## src/rtl/commit_reorder_stage.sv

```systemverilog
// commit_reorder_stage
//   Reorder window between the execute pipeline and writeback. ALU results tagged with
//   commit_id arrive in any order into a depth-entry window (slot = commit_id mod depth).
//   They leave strictly in commit_id order through a valid/ready output register. The
//   result can optionally be narrowed with an arithmetic shift and saturation at write time.
//
// Ports
//   clk, reset (sync, active-low), enable (global advance), flush (sync clear)
//   in_valid/in_ready, block_in, result_in, dest_in, commit_id_in, commit_flag_in : input entry
//   out_valid/out_ready, block_out, result_out, dest_out, commit_id_out, commit_flag_out :
//     committed entry
//   occupancy    : filled window slots, output register excluded
//   window_stall : presented id is outside the window or its slot is already taken
module commit_reorder_stage #(
   parameter int unsigned data_width = 16,
   parameter int unsigned n_blocks   = 256,
   parameter int unsigned id_width   = 9,
   parameter int unsigned depth      = 8,
   parameter int unsigned saturate   = 1,
   parameter int unsigned sat_shift  = 15
) (
   input  logic                          clk,
   input  logic                          reset,
   input  logic                          enable,
   input  logic                          flush,
   input  logic                          in_valid,
   output logic                          in_ready,
   input  logic [$clog2(n_blocks)-1:0]   block_in,
   input  logic [2*data_width-1:0]       result_in,
   input  logic [3:0]                    dest_in,
   input  logic [id_width-1:0]           commit_id_in,
   input  logic                          commit_flag_in,
   output logic                          out_valid,
   input  logic                          out_ready,
   output logic [$clog2(n_blocks)-1:0]   block_out,
   output logic [2*data_width-1:0]       result_out,
   output logic [3:0]                    dest_out,
   output logic [id_width-1:0]           commit_id_out,
   output logic                          commit_flag_out,
   output logic [$clog2(depth):0]        occupancy,
   output logic                          window_stall
);

   localparam int unsigned bw = $clog2(n_blocks);
   localparam int unsigned rw = 2 * data_width;
   localparam int unsigned iw = $clog2(depth);
   localparam int unsigned ow = iw + 1;

   localparam logic [id_width-1:0] depth_id = id_width'(depth);
   // Largest / smallest value representable in data_width signed, at full result width.
   localparam logic signed [rw-1:0] sat_max =
      {{(data_width + 1){1'b0}}, {(data_width - 1){1'b1}}};
   localparam logic signed [rw-1:0] sat_min = ~sat_max;

   typedef struct packed {
      logic [bw-1:0]       block;
      logic [rw-1:0]       result;
      logic [3:0]          dest;
      logic [id_width-1:0] id;
      logic                flag;
   } entry_t;

   entry_t              slot_q [depth];
   entry_t              slot_d [depth];
   logic [depth-1:0]    slot_valid_q, slot_valid_d;
   logic [id_width-1:0] head_id_q, head_id_d;
   entry_t              out_q, out_d;
   logic                out_valid_q, out_valid_d;
   logic [ow-1:0]       occ_q, occ_d;

   logic [iw-1:0]       in_idx, head_idx;
   logic [id_width-1:0] win_off;
   logic                in_window;
   logic                accept, commit;
   logic signed [rw-1:0] shifted;
   logic [rw-1:0]       sat_result;
   entry_t              in_entry;

   // Window test and handshake
   always_comb begin
      in_idx       = commit_id_in[iw-1:0];
      head_idx     = head_id_q[iw-1:0];
      win_off      = commit_id_in - head_id_q;   // modulo 2^id_width
      in_window    = (win_off < depth_id);
      in_ready     = enable && !flush && in_window && !slot_valid_q[in_idx];
      window_stall = in_valid && enable && !flush && !in_ready;
      accept       = in_valid && in_ready;
      // Accept and commit never target the same slot: commit needs the head slot full,
      // accept needs its slot empty.
      commit       = enable && !flush && slot_valid_q[head_idx] && (!out_valid_q || out_ready);
   end

   // Optional narrowing, applied on the way into the window
   always_comb begin
      shifted    = $signed(result_in) >>> sat_shift;
      sat_result = result_in;
      if (saturate != 0) begin
         if (shifted > sat_max) begin
            sat_result = sat_max;
         end else if (shifted < sat_min) begin
            sat_result = sat_min;
         end else begin
            sat_result = shifted;
         end
      end
      in_entry.block  = block_in;
      in_entry.result = sat_result;
      in_entry.dest   = dest_in;
      in_entry.id     = commit_id_in;
      in_entry.flag   = commit_flag_in;
   end

   // Next state
   always_comb begin
      slot_d       = slot_q;
      slot_valid_d = slot_valid_q;
      head_id_d    = head_id_q;
      out_d        = out_q;
      out_valid_d  = out_valid_q;
      occ_d        = occ_q;
      if (flush) begin
         slot_valid_d = '0;
         head_id_d    = '0;
         out_d        = '0;
         out_valid_d  = 1'b0;
         occ_d        = '0;
      end else if (enable) begin
         if (commit) begin
            out_d                  = slot_q[head_idx];
            out_valid_d            = 1'b1;
            slot_valid_d[head_idx] = 1'b0;
            head_id_d              = head_id_q + 1'b1;
         end else if (out_valid_q && out_ready) begin
            out_valid_d = 1'b0;
         end
         if (accept) begin
            slot_d[in_idx]       = in_entry;
            slot_valid_d[in_idx] = 1'b1;
         end
         occ_d = occ_q + ow'(accept) - ow'(commit);
      end
   end

   always_ff @(posedge clk) begin
      if (!reset) begin
         slot_valid_q <= '0;
         head_id_q    <= '0;
         out_q        <= '0;
         out_valid_q  <= 1'b0;
         occ_q        <= '0;
      end else begin
         slot_valid_q <= slot_valid_d;
         head_id_q    <= head_id_d;
         out_q        <= out_d;
         out_valid_q  <= out_valid_d;
         occ_q        <= occ_d;
      end
   end

   // Slot payloads are qualified by slot_valid_q, so they need no reset.
   always_ff @(posedge clk) begin
      slot_q <= slot_d;
   end

   always_comb begin
      out_valid       = out_valid_q;
      block_out       = out_q.block;
      result_out      = out_q.result;
      dest_out        = out_q.dest;
      commit_id_out   = out_q.id;
      commit_flag_out = out_q.flag;
      occupancy       = occ_q;
   end

endmodule

```

## config.mk

```make
export PLATFORM = asap7
export DESIGN_NAME = commit_reorder_stage
export DESIGN_NICKNAME = d
export VERILOG_FILES = /design/src/rtl/commit_reorder_stage.sv
export SDC_FILE = /design/constraint.sdc
export NUM_CORES = 1
export LEC_CHECK = 0
export ABC_AREA = 1
export BUFFER_PORTS_ARGS = -buffer_cell BUFx2_ASAP7_75t_R
export CAP_MARGIN = 40
export CORE_ASPECT_RATIO = 1.4
export CORE_MARGIN = 1
export CORE_UTILIZATION = 35
export CORNER = TC
export DETAILED_ROUTE_END_ITERATION = 12
export GPL_TIMING_DRIVEN = 1
export PLACE_DENSITY = 0.59
export SYNTH_ARGS = -nofsm -noshare
export SYNTH_HDL_FRONTEND = slang
export SYNTH_SLANG_ARGS = --single-unit
```

## constraint.sdc

```tcl
# times in ps, capacitances in fF
create_clock -name clk -period 450 [get_ports clk]
set_input_delay 90 -clock clk [delete_from_list [all_inputs] [get_ports clk]]
set_output_delay 90 -clock clk [all_outputs]
set_load 2 [all_outputs]
```

==> results.py, run 1 <==
metrics = {
    "setup_path": {
        "ff2ff_path_depth": 18,
        "path_max_fanout": 3,
        "reg2reg_slack_ps": -12,
        "reg2reg_to": "occupancy[2]$_SDFFE_PP0P_",
        "start_kind": "register",
        "crit_path_end_kind": "primary output",
        "cp.arrival_ps": 408,
        "worstSetupPathType": "reg -> out",
        "reg2reg_from": "head_id_q[2]$_SDFFE_PP0P_",
        "cp.required_ps": 360,
    },
    "cts": {
        "root_buffer": "BUFx8",
        "clk_pin_slew_worst_paths_ps": 18,
        "cts_max_path_buffers": 3,
        "clock_latency_ps": 91,
        "cts.sink_count": 364,
        "cts_tree": "done",
        "htreeDepth": 1,
        "numCtsBuffers": 20,
        "cts-hold-fix-buffers": 0,
    },
    "sta": {
        "post-route-min-period_ps": 498,
        "finalCritPeriodShare_pct": 111,
        "timing.fmax_mhz": 2010,
        "setup_slack_ps": -47.9,
        "grt_setup_unrepaired": "true",
        "max-slew-margin-rel_pct": 36.4,
        "hold_viol": 0,
        "slew_violations": 0,
        "worst_slew_pin_slew_ps": 204,
        "clock_skew_ps": 9.72,
        "setup_viol": 3,
    },
    "synth": {
        "synth_comb_area_leader": "compound AO/OA/AOI/OAI gates",
        "synth_top_area_share_pct": 42.9,
        "syn_inst": 1968,
        "syn_nets": 2029,
        "yosysTopAreaCell": "DFFHQNx1",
        "synthArstFlopShare_pct": 0,
        "ys.flop_type": "DFFHQNx1",
        "avgSynthCellArea_um2": 0.126,
        "synth-xor-area-share_pct": 0.718,
        "syn_area_um2": 248,
        "ys_types": 37,
        "yosysMostFrequentCell": "AO21x1",
        "seq_area_frac_synth_pct": 42.9,
        "yosysWarnings": 1,
        "synth_compound_area_share_pct": 29.3,
        "ys_ff_latch": 364,
        "netlist_top_cells_count": "AO21x1 (365), DFFHQNx1 (364), INVx1 (284)",
        "synth.area.top_cells": "DFFHQNx1 (43%), AO21x1 (13%), NOR2x1 (6.5%)",
        "synth_simple_gate_area_share_pct": 16.0,
        "synth_adder_area_share_pct": 0.135,
    },
    "status": {
        "status": "complete, but fails checks",
        "violations": "setup timing",
    },
    "hold_path": {
        "min_path_cells": 2,
        "holdPathEnd": "slot_q[391]$_DFFE_PP_",
        "worstHoldStart": "dest_in[3]",
        "hold_path.class": "in -> reg",
    },
    "route": {
        "detail_route.vias_per_cell": 7.51,
        "wirelength_mm": 5.93,
        "drcViolationCount": 0,
        "drtAntennaViolNets": 0,
        "routedWlPerCell_um": 2.56,
        "vias": 17400,
        "drt-initial-drc-count": 394,
        "firstDrtPassIters": 4,
    },
    "floorplanning": {
        "die_h_um": 33.5,
        "die_w_um": 24.5,
        "coreArea_um2": 702,
        "die_area_um2": 820,
        "start_util_pct": 35.3,
        "placementRows": 116,
        "ios": 121,
    },
    "placement": {
        "gp_congestion": 0.526,
        "place_inst": 2255,
        "port_buffers": 105,
        "hpwl_mm": 3.57,
    },
    "power": {
        "finalPower_mw": 1.81,
        "p_per_area_mw_per_mm2": 6570,
        "p_leak_nw": 294,
        "peakVddDrop_mv": 2.58,
    },
    "cells_and_area": {
        "syn_to_final_growth_pct": 11.3,
        "drive_gt1_share_pct": 25.2,
        "antenna_cells": 0,
        "fin_nets": 2128,
        "stdcell_count": 2313,
    },
    "global_routing": {
        "overflow": 0,
        "grtUsageTotal_pct": 8.31,
        "grt_max_degree": 77,
        "grt_pass1_vias": 15900,
        "grt_pass1_wl_mm": 8.70,
    },
    "flow_run": {
        "cap_viol_max_count": 0,
    },
}
[cell usage in the layout (no fill, tap or decap), drive strengths merged, types with 2 or more instances in the layout]
cell type and count:
OA21 125, DFFHQN 364, XNOR2 3, OA22 38
INV 300, AND4 2, XOR2 8, NOR3 5
OR3 6, OR4 5, OR2 4, OAI21 10
AND2 15, AND3 148, AO21 365, BUF 273
NOR2 190, AOI21 84, NAND2 47, AO221 76
NAND3 8
[per-layer routing]
| layer | track usage [%] | wire length [µm] | up-vias |
|---|---|---|---|
| M7 | 0 | 0 | - |
| M6 | 0 | 0 | 0 |
| M5 | 1.41 | 126 | 0 |
| M4 | 1.35 | 488 | 100 |
| M3 | 17.7 | 2980 | 920 |
| M2 | 19.7 | 2330 | 9621 |
| M1 | - | - | 6720 |
[through the flow]
stage	setup slack [ps]	area (µm²)	hold WS, ps	TNS, ps	utilization (%)
floorplan	-34.0	248	49.4	-34.0	-
global placement	-43.2	261	50.9	-4489	37.1
CTS	-49.3	272	21.5	-107	38.7
finish	-47.9	276	27.4	-108	39.3
detailed placement	-41.7	262	50.6	-4952	37.3
global route	-62.9	276	23.6	-279	39.3
[layout make-up]
type	count	area, µm²
inverters	294	13.1
fillers	3309	426
multi-input cells	1143	116
flip-flops and latches	364	106
well taps	232	6.77
repair buffers	244	25.2
clock inverters	7	0.875
clock buffers	29	7.92
[critical path: stages (launching register included)]
cell and delay, ps:
DFFHQNx1 65, XOR2x2 45, NAND2x2 11, OAI21x1 18, NAND2x1 12, NAND2x1 18, NAND2x1 16, XOR2x2 38
BUFx3 19, NOR2x2 11, NAND2x1 16, AND3x1 27, BUFx3 20
[worst max path at each step]
stage	startpoint	end	slack [ps]	depth (start not counted)
2_1_floorplan	commit_id_in[1]	occupancy[2]$_SDFFE_PP0P_	-34	20
3_3_place_gp	commit_id_in[2]	occupancy[2]$_SDFFE_PP0P_	-43	19
3_5_place_dp	commit_id_in[2]	occupancy[2]$_SDFFE_PP0P_	-42	19
4_1_cts	head_id_q[2]$_SDFFE_PP0P_	window_stall	-49	11
5_1_grt	head_id_q[2]$_SDFFE_PP0P_	window_stall	-63	12
6_report	head_id_q[2]$_SDFFE_PP0P_	window_stall	-48	12
[sequential cells by signal, summed over array words and instances (netlist names)]
register / cells
block_out: 8
commit_flag_out: 1
commit_id_out: 9
dest_out: 4
head_id_q: 9
occupancy: 4
out_valid: 1
result_out: 16
slot_q: 304
slot_valid_q: 8
[cell families (layout without fill, tap and decap cells)]
kind of cell / count (synthesis) / in the layout
xor+xnor: 11 / 11
buf+inv: 461 / 574
flops: 364 / 364
simple gates: 430 / 430
compound gates: 700 / 700
fa+ha+maj: 2 / 2
[power breakdown]
part           total [mW]  internal [mW]  switching [mW]
combinational       0.104         0.0465          0.0569
clock               0.724          0.378           0.346
sequential          0.984          0.977         0.00747
total                1.81           1.40           0.411
[what timing repair did]
| action | CTS | global route |
|---|---|---|
| pin swaps | 17 | 14 |
| resized for setup | 8 | 29 |
| hold endpoints to repair | 0 | 0 |
| gates cloned | 0 | 7 |
| endpoints found under the setup margin | 3 | 42 |
| setup buffers | 9 | 9 |
Power figures use the tool's default switching activity.
==> inputs of run 2 (changes only) <==
--- a/config.mk
+++ b/config.mk
@@ -6,6 +6,7 @@
 export NUM_CORES = 1
 export LEC_CHECK = 0
 export ABC_AREA = 1
+export ABC_CLOCK_PERIOD_IN_PS = 450
 export BUFFER_PORTS_ARGS = -buffer_cell BUFx2_ASAP7_75t_R
 export CAP_MARGIN = 40
 export CORE_ASPECT_RATIO = 1.4
@@ -15,6 +16,7 @@
 export DETAILED_ROUTE_END_ITERATION = 12
 export GPL_TIMING_DRIVEN = 1
 export PLACE_DENSITY = 0.59
+export RECOVER_POWER = 50
 export SYNTH_ARGS = -nofsm -noshare
 export SYNTH_HDL_FRONTEND = slang
 export SYNTH_SLANG_ARGS = --single-unit
==> results.py, run 2 (synthesis gave the netlist of run 1 again) <==
metrics = {
    "sta": {
        "finalCritPeriodShare_pct": 111,
        "slew_violations": 0,
        "timing.fmax_mhz": 2010,
        "worst_slew_pin_slew_ps": 211,
        "setup_slack_ps": -48.5,
        "grt_setup_unrepaired": "true",
        "max-slew-margin-rel_pct": 34.0,
        "clock_skew_ps": 9.76,
        "post-route-min-period_ps": 499,
        "hold_viol": 0,
        "setup_viol": 16,
    },
    "cts": {
        "clock_latency_ps": 92,
        "htreeDepth": 1,
        "cts_tree": "done",
        "cts.sink_count": 364,
        "root_buffer": "BUFx8",
        "clk_pin_slew_worst_paths_ps": 18,
        "numCtsBuffers": 20,
        "cts_max_path_buffers": 3,
    },
    "cells_and_area": {
        "syn_to_final_growth_pct": 11.2,
        "fin_nets": 2128,
        "layout_commonest_cell": "AO21x1",
        "largest_reg_flops": 304,
        "top_register": "slot_q",
        "fillCellCount": 3314,
        "antenna_cells": 0,
        "drive_gt1_share_pct": 25.1,
        "stdcell_count": 2313,
        "final_cell_mix": "AO21x1 (365), DFFHQNx1 (362), INVx1 (280)",
    },
    "setup_path": {
        "reg2reg_slack_ps": -13,
        "ff2ff_path_depth": 18,
        "crit_end": "window_stall",
        "crit_path_end_kind": "primary output",
        "reg2reg_from": "head_id_q[2]$_SDFFE_PP0P_",
        "cp.required_ps": 360,
        "start_kind": "register",
        "cp.arrival_ps": 409,
        "reg2reg_to": "occupancy[2]$_SDFFE_PP0P_",
        "crit_path_start": "head_id_q[2]$_SDFFE_PP0P_",
        "worstSetupPathType": "reg -> out",
        "path_max_fanout": 3,
    },
    "global_routing": {
        "overflow": 0,
        "grtUsageTotal_pct": 8.31,
        "grt_max_degree": 77,
        "grt_pass1_vias": 15900,
        "grt_pass1_wl_mm": 8.70,
    },
    "route": {
        "drtAntennaViolNets": 0,
        "detail_route.vias_per_cell": 7.49,
        "wl_m3_mm": 2.98,
        "routedWlPerCell_um": 2.56,
        "firstDrtPassIters": 4,
        "drcViolationCount": 0,
        "drt-initial-drc-count": 398,
        "vias": 17300,
        "dr.max_layer_used": "M6",
        "wirelength_mm": 5.93,
        "dr_wl_m4_um": 489,
        "wl_m2_mm": 2.33,
    },
    "status": {
        "violations": "setup timing",
        "status": "complete, but fails checks",
    },
    "placement": {
        "place_ws_ps": -41.7,
        "port_buffers": 105,
        "gp_congestion": 0.526,
        "place_inst": 2255,
        "hpwl_mm": 3.57,
    },
    "power": {
        "combPwrFrac_pct": 5.7,
        "internal_power_mw": 1.40,
        "p_leak_nw": 294,
        "switching_share_pct": 22.7,
        "peakVddDrop_mv": 2.57,
        "pwr-share-clk_pct": 40.0,
        "p_per_area_mw_per_mm2": 6580,
        "switchingPower_mw": 0.411,
        "p_seq_share_pct": 54.3,
        "finalPower_mw": 1.81,
    },
    "floorplanning": {
        "die_h_um": 33.5,
        "ios": 121,
        "coreArea_um2": 702,
        "start_util_pct": 35.3,
        "placementRows": 116,
        "die_area_um2": 820,
        "die_w_um": 24.5,
    },
    "flow_run": {
        "cap_viol_max_count": 0,
    },
    "hold_path": {
        "hold_path.class": "in -> reg",
    },
}
==> run 2: changes by cell type in the layout (fill, tap and decap cells not counted) <==
cell / change
BUFx2: +4
BUFx6f: -3
NOR2x1: +1
BUFx3: -1
NOR2x2: -1
==> run 2: critical path, cell delays in order, from the launching register on <==
cell      delay (ps)
DFFHQNx1          65
XOR2x2            45
BUFx3             21
NAND3x2           12
AOI21x1           20
AOI21x1           16
XOR2x2            40
BUFx6f            20
NOR3x2            13
NAND2x1           17
AND3x1            27
BUFx3             20
==> run 2: layout make-up <==
type | count | area (µm²) | share of cell area [%]
Clock buffer | 29 | 7.92 | 2.88
Multi-Input combinational cell | 1143 | 116 | 42.0
Tap cell | 232 | 6.77 | 2.46
Timing Repair Buffer | 244 | 24.9 | 9.05
Sequential cell | 364 | 106 | 38.6
Clock inverter | 7 | 0.875 | 0.318
Inverter | 294 | 13.1 | 4.77
==> run 2: routing by layer <==
layer  GRT usage (%)  vias up
M6                 0        0
M7                 0        -
M1                 -     6720
M5              1.41        2
M2              19.7     9574
M3              17.7      920
M4              1.35      112
==> run 2: timing repair <==
| action | in CTS | in global routing |
|---|---|---|
| gates resized for setup | 8 | 29 |
| setup buffers | 9 | 9 |
| hold buffers | 0 | 0 |
| gates cloned | 0 | 7 |
| pin swaps | 17 | 14 |
| setup endpoints to repair | 3 | 42 |
==> run 2: power groups by stage <==
stage	Combinational (mW)	Sequential [mW]	Clock (mW)
after floorplan	0.0727	1.02	0
after global placement	0.0992	1.02	0
after detailed placement	0.0996	1.02	0
after CTS	0.102	0.985	0.732
after global routing	0.109	0.982	0.754
final	0.104	0.984	0.724
==> run 2: how the worst min path moves through the flow <==
stage,to,cells after the start,start,slack [ps]
floorplan,slot_q[165]$_DFFE_PP_,1,slot_q[165]$_DFFE_PP_,49
global placement,slot_q[57]$_DFFE_PP_,1,slot_q[57]$_DFFE_PP_,51
detailed placement,slot_q[1]$_DFFE_PP_,1,slot_q[1]$_DFFE_PP_,51
CTS,slot_q[391]$_DFFE_PP_,2,dest_in[3],22
global route,slot_q[391]$_DFFE_PP_,2,dest_in[3],24
finish,slot_q[391]$_DFFE_PP_,2,dest_in[3],27
==> run 2: stage by stage <==
stage | TNS (ps) | hold WS (ps) | area [µm²] | util (%)
after detailed placement | -4952 | 50.6 | 262 | 37.3
final | -142 | 27.0 | 275 | 39.2
after global placement | -4489 | 50.9 | 261 | 37.1
after global routing | -599 | 23.6 | 275 | 39.2
after floorplan | -34.0 | 49.4 | 248 | -
after CTS | -107 | 21.5 | 272 | 38.7
==> inputs of run 3 (changes only) <==
--- a/config.mk
+++ b/config.mk
@@ -8,13 +8,11 @@
 export ABC_AREA = 1
 export ABC_CLOCK_PERIOD_IN_PS = 450
 export BUFFER_PORTS_ARGS = -buffer_cell BUFx2_ASAP7_75t_R
-export CAP_MARGIN = 40
-export CORE_ASPECT_RATIO = 1.4
+export CAP_MARGIN = 20
 export CORE_MARGIN = 1
 export CORE_UTILIZATION = 35
 export CORNER = TC
 export DETAILED_ROUTE_END_ITERATION = 12
-export GPL_TIMING_DRIVEN = 1
 export PLACE_DENSITY = 0.59
 export RECOVER_POWER = 50
 export SYNTH_ARGS = -nofsm -noshare
==> results.py, run 3 (synthesis gave the netlist of run 1 again) <==
metrics = {
    "cells_and_area": {
        "antenna_cells": 0,
        "fillCellCount": 3324,
        "largest_reg_flops": 304,
        "stdcell_count": 2307,
        "fin_nets": 2108,
        "top_register": "slot_q",
        "layout_commonest_cell": "AO21x1",
        "multiInputGateArea_um2": 115,
        "syn_to_final_growth_pct": 9.22,
        "drive_gt1_share_pct": 23.6,
        "ff_latch_area_um2": 106,
        "final_cell_mix": "AO21x1 (365), DFFHQNx1 (362), INVx1 (281)",
        "post-route-util_pct": 38.5,
    },
    "power": {
        "switchingPower_mw": 0.413,
        "p_seq_share_pct": 54.2,
        "p_per_area_mw_per_mm2": 6710,
        "p_leak_nw": 279,
        "combPwrFrac_pct": 5.6,
        "pwr-share-clk_pct": 40.2,
        "internal_power_mw": 1.40,
        "switching_share_pct": 22.8,
        "peakVddDrop_mv": 3.41,
    },
    "setup_path": {
        "path_cells": "XOR2x2 > BUFx6f > NAND3x2 > AOI21x1 > AOI21x1 > BUFx3 > XOR2x2 > NOR2x1 > NAND2x1 > AND3x1 > BUFx3",
        "ff2ff_path_depth": 21,
        "crit_path_max_incr_delay_ps": 62,
        "crit_path_end_kind": "primary output",
        "reg2reg_to": "occupancy[2]$_SDFFE_PP0P_",
        "path_buf_inv": 3,
        "start_kind": "register",
        "critPathTopFamily": "XOR/XNOR gates",
        "worstSetupPathType": "reg -> out",
        "cp.arrival_ps": 403,
        "reg2reg_from": "head_id_q[1]$_SDFFE_PP0P_",
        "path_max_fanout": 3,
        "cp_slowest_cell": "DFFHQNx1",
        "reg2reg_slack_ps": -22,
        "cp.required_ps": 360,
    },
    "route": {
        "drcViolationCount": 0,
        "drt-initial-drc-count": 521,
        "vias": 17200,
        "wirelength_mm": 5.71,
        "firstDrtPassIters": 6,
        "routedWlPerCell_um": 2.48,
        "detail_route.vias_per_cell": 7.46,
        "drtAntennaViolNets": 0,
    },
    "sta": {
        "setup_viol": 3,
        "grt_setup_unrepaired": "true",
        "max-slew-margin-rel_pct": 24.9,
        "setup_slack_ps": -42.7,
        "clock_skew_ps": 10.2,
        "slew_violations": 0,
        "hold_ws_ps": 27.8,
        "worst_slew_pin_slew_ps": 240,
        "finalCritPeriodShare_pct": 109,
        "hold_viol": 0,
        "timing.fmax_mhz": 2030,
        "post-route-min-period_ps": 493,
    },
    "cts": {
        "numCtsBuffers": 21,
        "cts-hold-fix-buffers": 0,
        "clk_pin_slew_worst_paths_ps": 19,
        "cts.sink_count": 364,
        "clock_latency_ps": 93,
        "root_buffer": "BUFx8",
        "cts_tree": "done",
        "cts_max_path_buffers": 3,
        "htreeDepth": 1,
    },
    "global_routing": {
        "grt_pass1_vias": 15700,
        "grtUsageTotal_pct": 8.14,
        "grt_max_degree": 78,
        "overflow": 0,
        "grt_pass1_wl_mm": 8.64,
    },
    "floorplanning": {
        "die_w_um": 28.6,
        "die_area_um2": 818,
        "ios": 121,
        "die_h_um": 28.6,
        "start_util_pct": 35.2,
        "placementRows": 98,
        "coreArea_um2": 703,
    },
    "hold_path": {
        "worstHoldStart": "dest_in[2]",
        "holdPathEnd": "slot_q[390]$_DFFE_PP_",
        "min_path_cells": 2,
        "hold_path.class": "in -> reg",
    },
    "status": {
        "status": "complete, but fails checks",
        "violations": "setup timing",
    },
    "flow_run": {
        "cap_viol_max_count": 0,
    },
    "placement": {
        "place_inst": 2257,
        "place_ws_ps": -46.6,
        "gp_congestion": 0.553,
        "port_buffers": 105,
        "hpwl_mm": 3.52,
    },
}
-- run 3: changes by cell type in the layout (fill, tap and decap cells not counted), moves of 3 or more --
cell | before | now
BUFx16f | 22 | 18
BUFx2 | 109 | 106
BUFx12f | 3 | 0
BUFx3 | 91 | 78
INVx5 | 4 | 1
BUFx6f | 31 | 36
NOR2x1 | 168 | 185
NOR2x2 | 22 | 5
BUFx24 | 7 | 2
-- run 3: worst register-to-register path, stage delays in order, from the launching register on --
cell      delay (ps)
DFFHQNx2          74
NAND2x2           24
NAND2x2           14
BUFx3             23
NAND3x2           14
AOI21x1           17
AOI21x1           18
BUFx3             20
BUFx3             17
AND2x2            21
OAI21x1           10
NOR2x1            16
NAND2x1           12
OAI21x1           18
INVx2             15
BUFx6f            20
FAx1              29
OAI21x1           15
AO21x1            28
NAND2x1           12
AND2x2            22
OA21x2            21
-- run 3: layout make-up --
type	count	area share, %
repair buffers	223	7.48
flip-flops and latches	364	39.2
well taps	246	2.65
clock buffers	29	2.94
inverters	294	4.85
multi-input cells	1143	42.4
clock inverters	8	0.426
-- run 3: repair_timing --
item	in CTS	in global routing
endpoints found under the setup margin	3	7
setup buffers	8	5
pin swaps	15	15
gates resized for setup	9	5
-- run 3: metrics by stage --
step | total power, mW | area [µm²] | TNS (ps)
CTS | 1.83 | 270 | -102
floorplan | 1.09 | 248 | -34.0
global route | 1.85 | 271 | -157
finish | 1.82 | 271 | -103
detailed placement | 1.12 | 260 | -4818
global placement | 1.12 | 260 | -4294
-- run 3: how the worst max path moves through the flow --
stage / from / to / slack, ps / cells after the start
floorplan: commit_id_in[1] / occupancy[2]$_SDFFE_PP0P_ / -34 / 20
global placement: commit_id_in[1] / occupancy[2]$_SDFFE_PP0P_ / -46 / 20
detailed placement: commit_id_in[1] / occupancy[2]$_SDFFE_PP0P_ / -47 / 20
CTS: head_id_q[1]$_SDFFE_PP0P_ / window_stall / -48 / 13
global route: head_id_q[1]$_SDFFE_PP0P_ / window_stall / -61 / 13
finish: head_id_q[2]$_SDFFE_PP0P_ / window_stall / -43 / 11
-- run 3: metal layers --
metal	global-route usage [%]	vias to the layer above	routed length, µm
M6	0	0	0
M4	1.44	107	467
M5	1.44	0	146
M1	-	6681	-
M3	16.1	920	2660
M2	20.7	9500	2440
M7	0	-	0
-- run 3: power by group through the flow --
stage	Combinational, mW	Clock, mW	Sequential [mW]
floorplan	0.0727	0	1.02
global placement	0.0975	0	1.02
CTS	0.101	0.739	0.986
global route	0.106	0.765	0.982
finish	0.101	0.730	0.984
detailed placement	0.0981	0	1.02
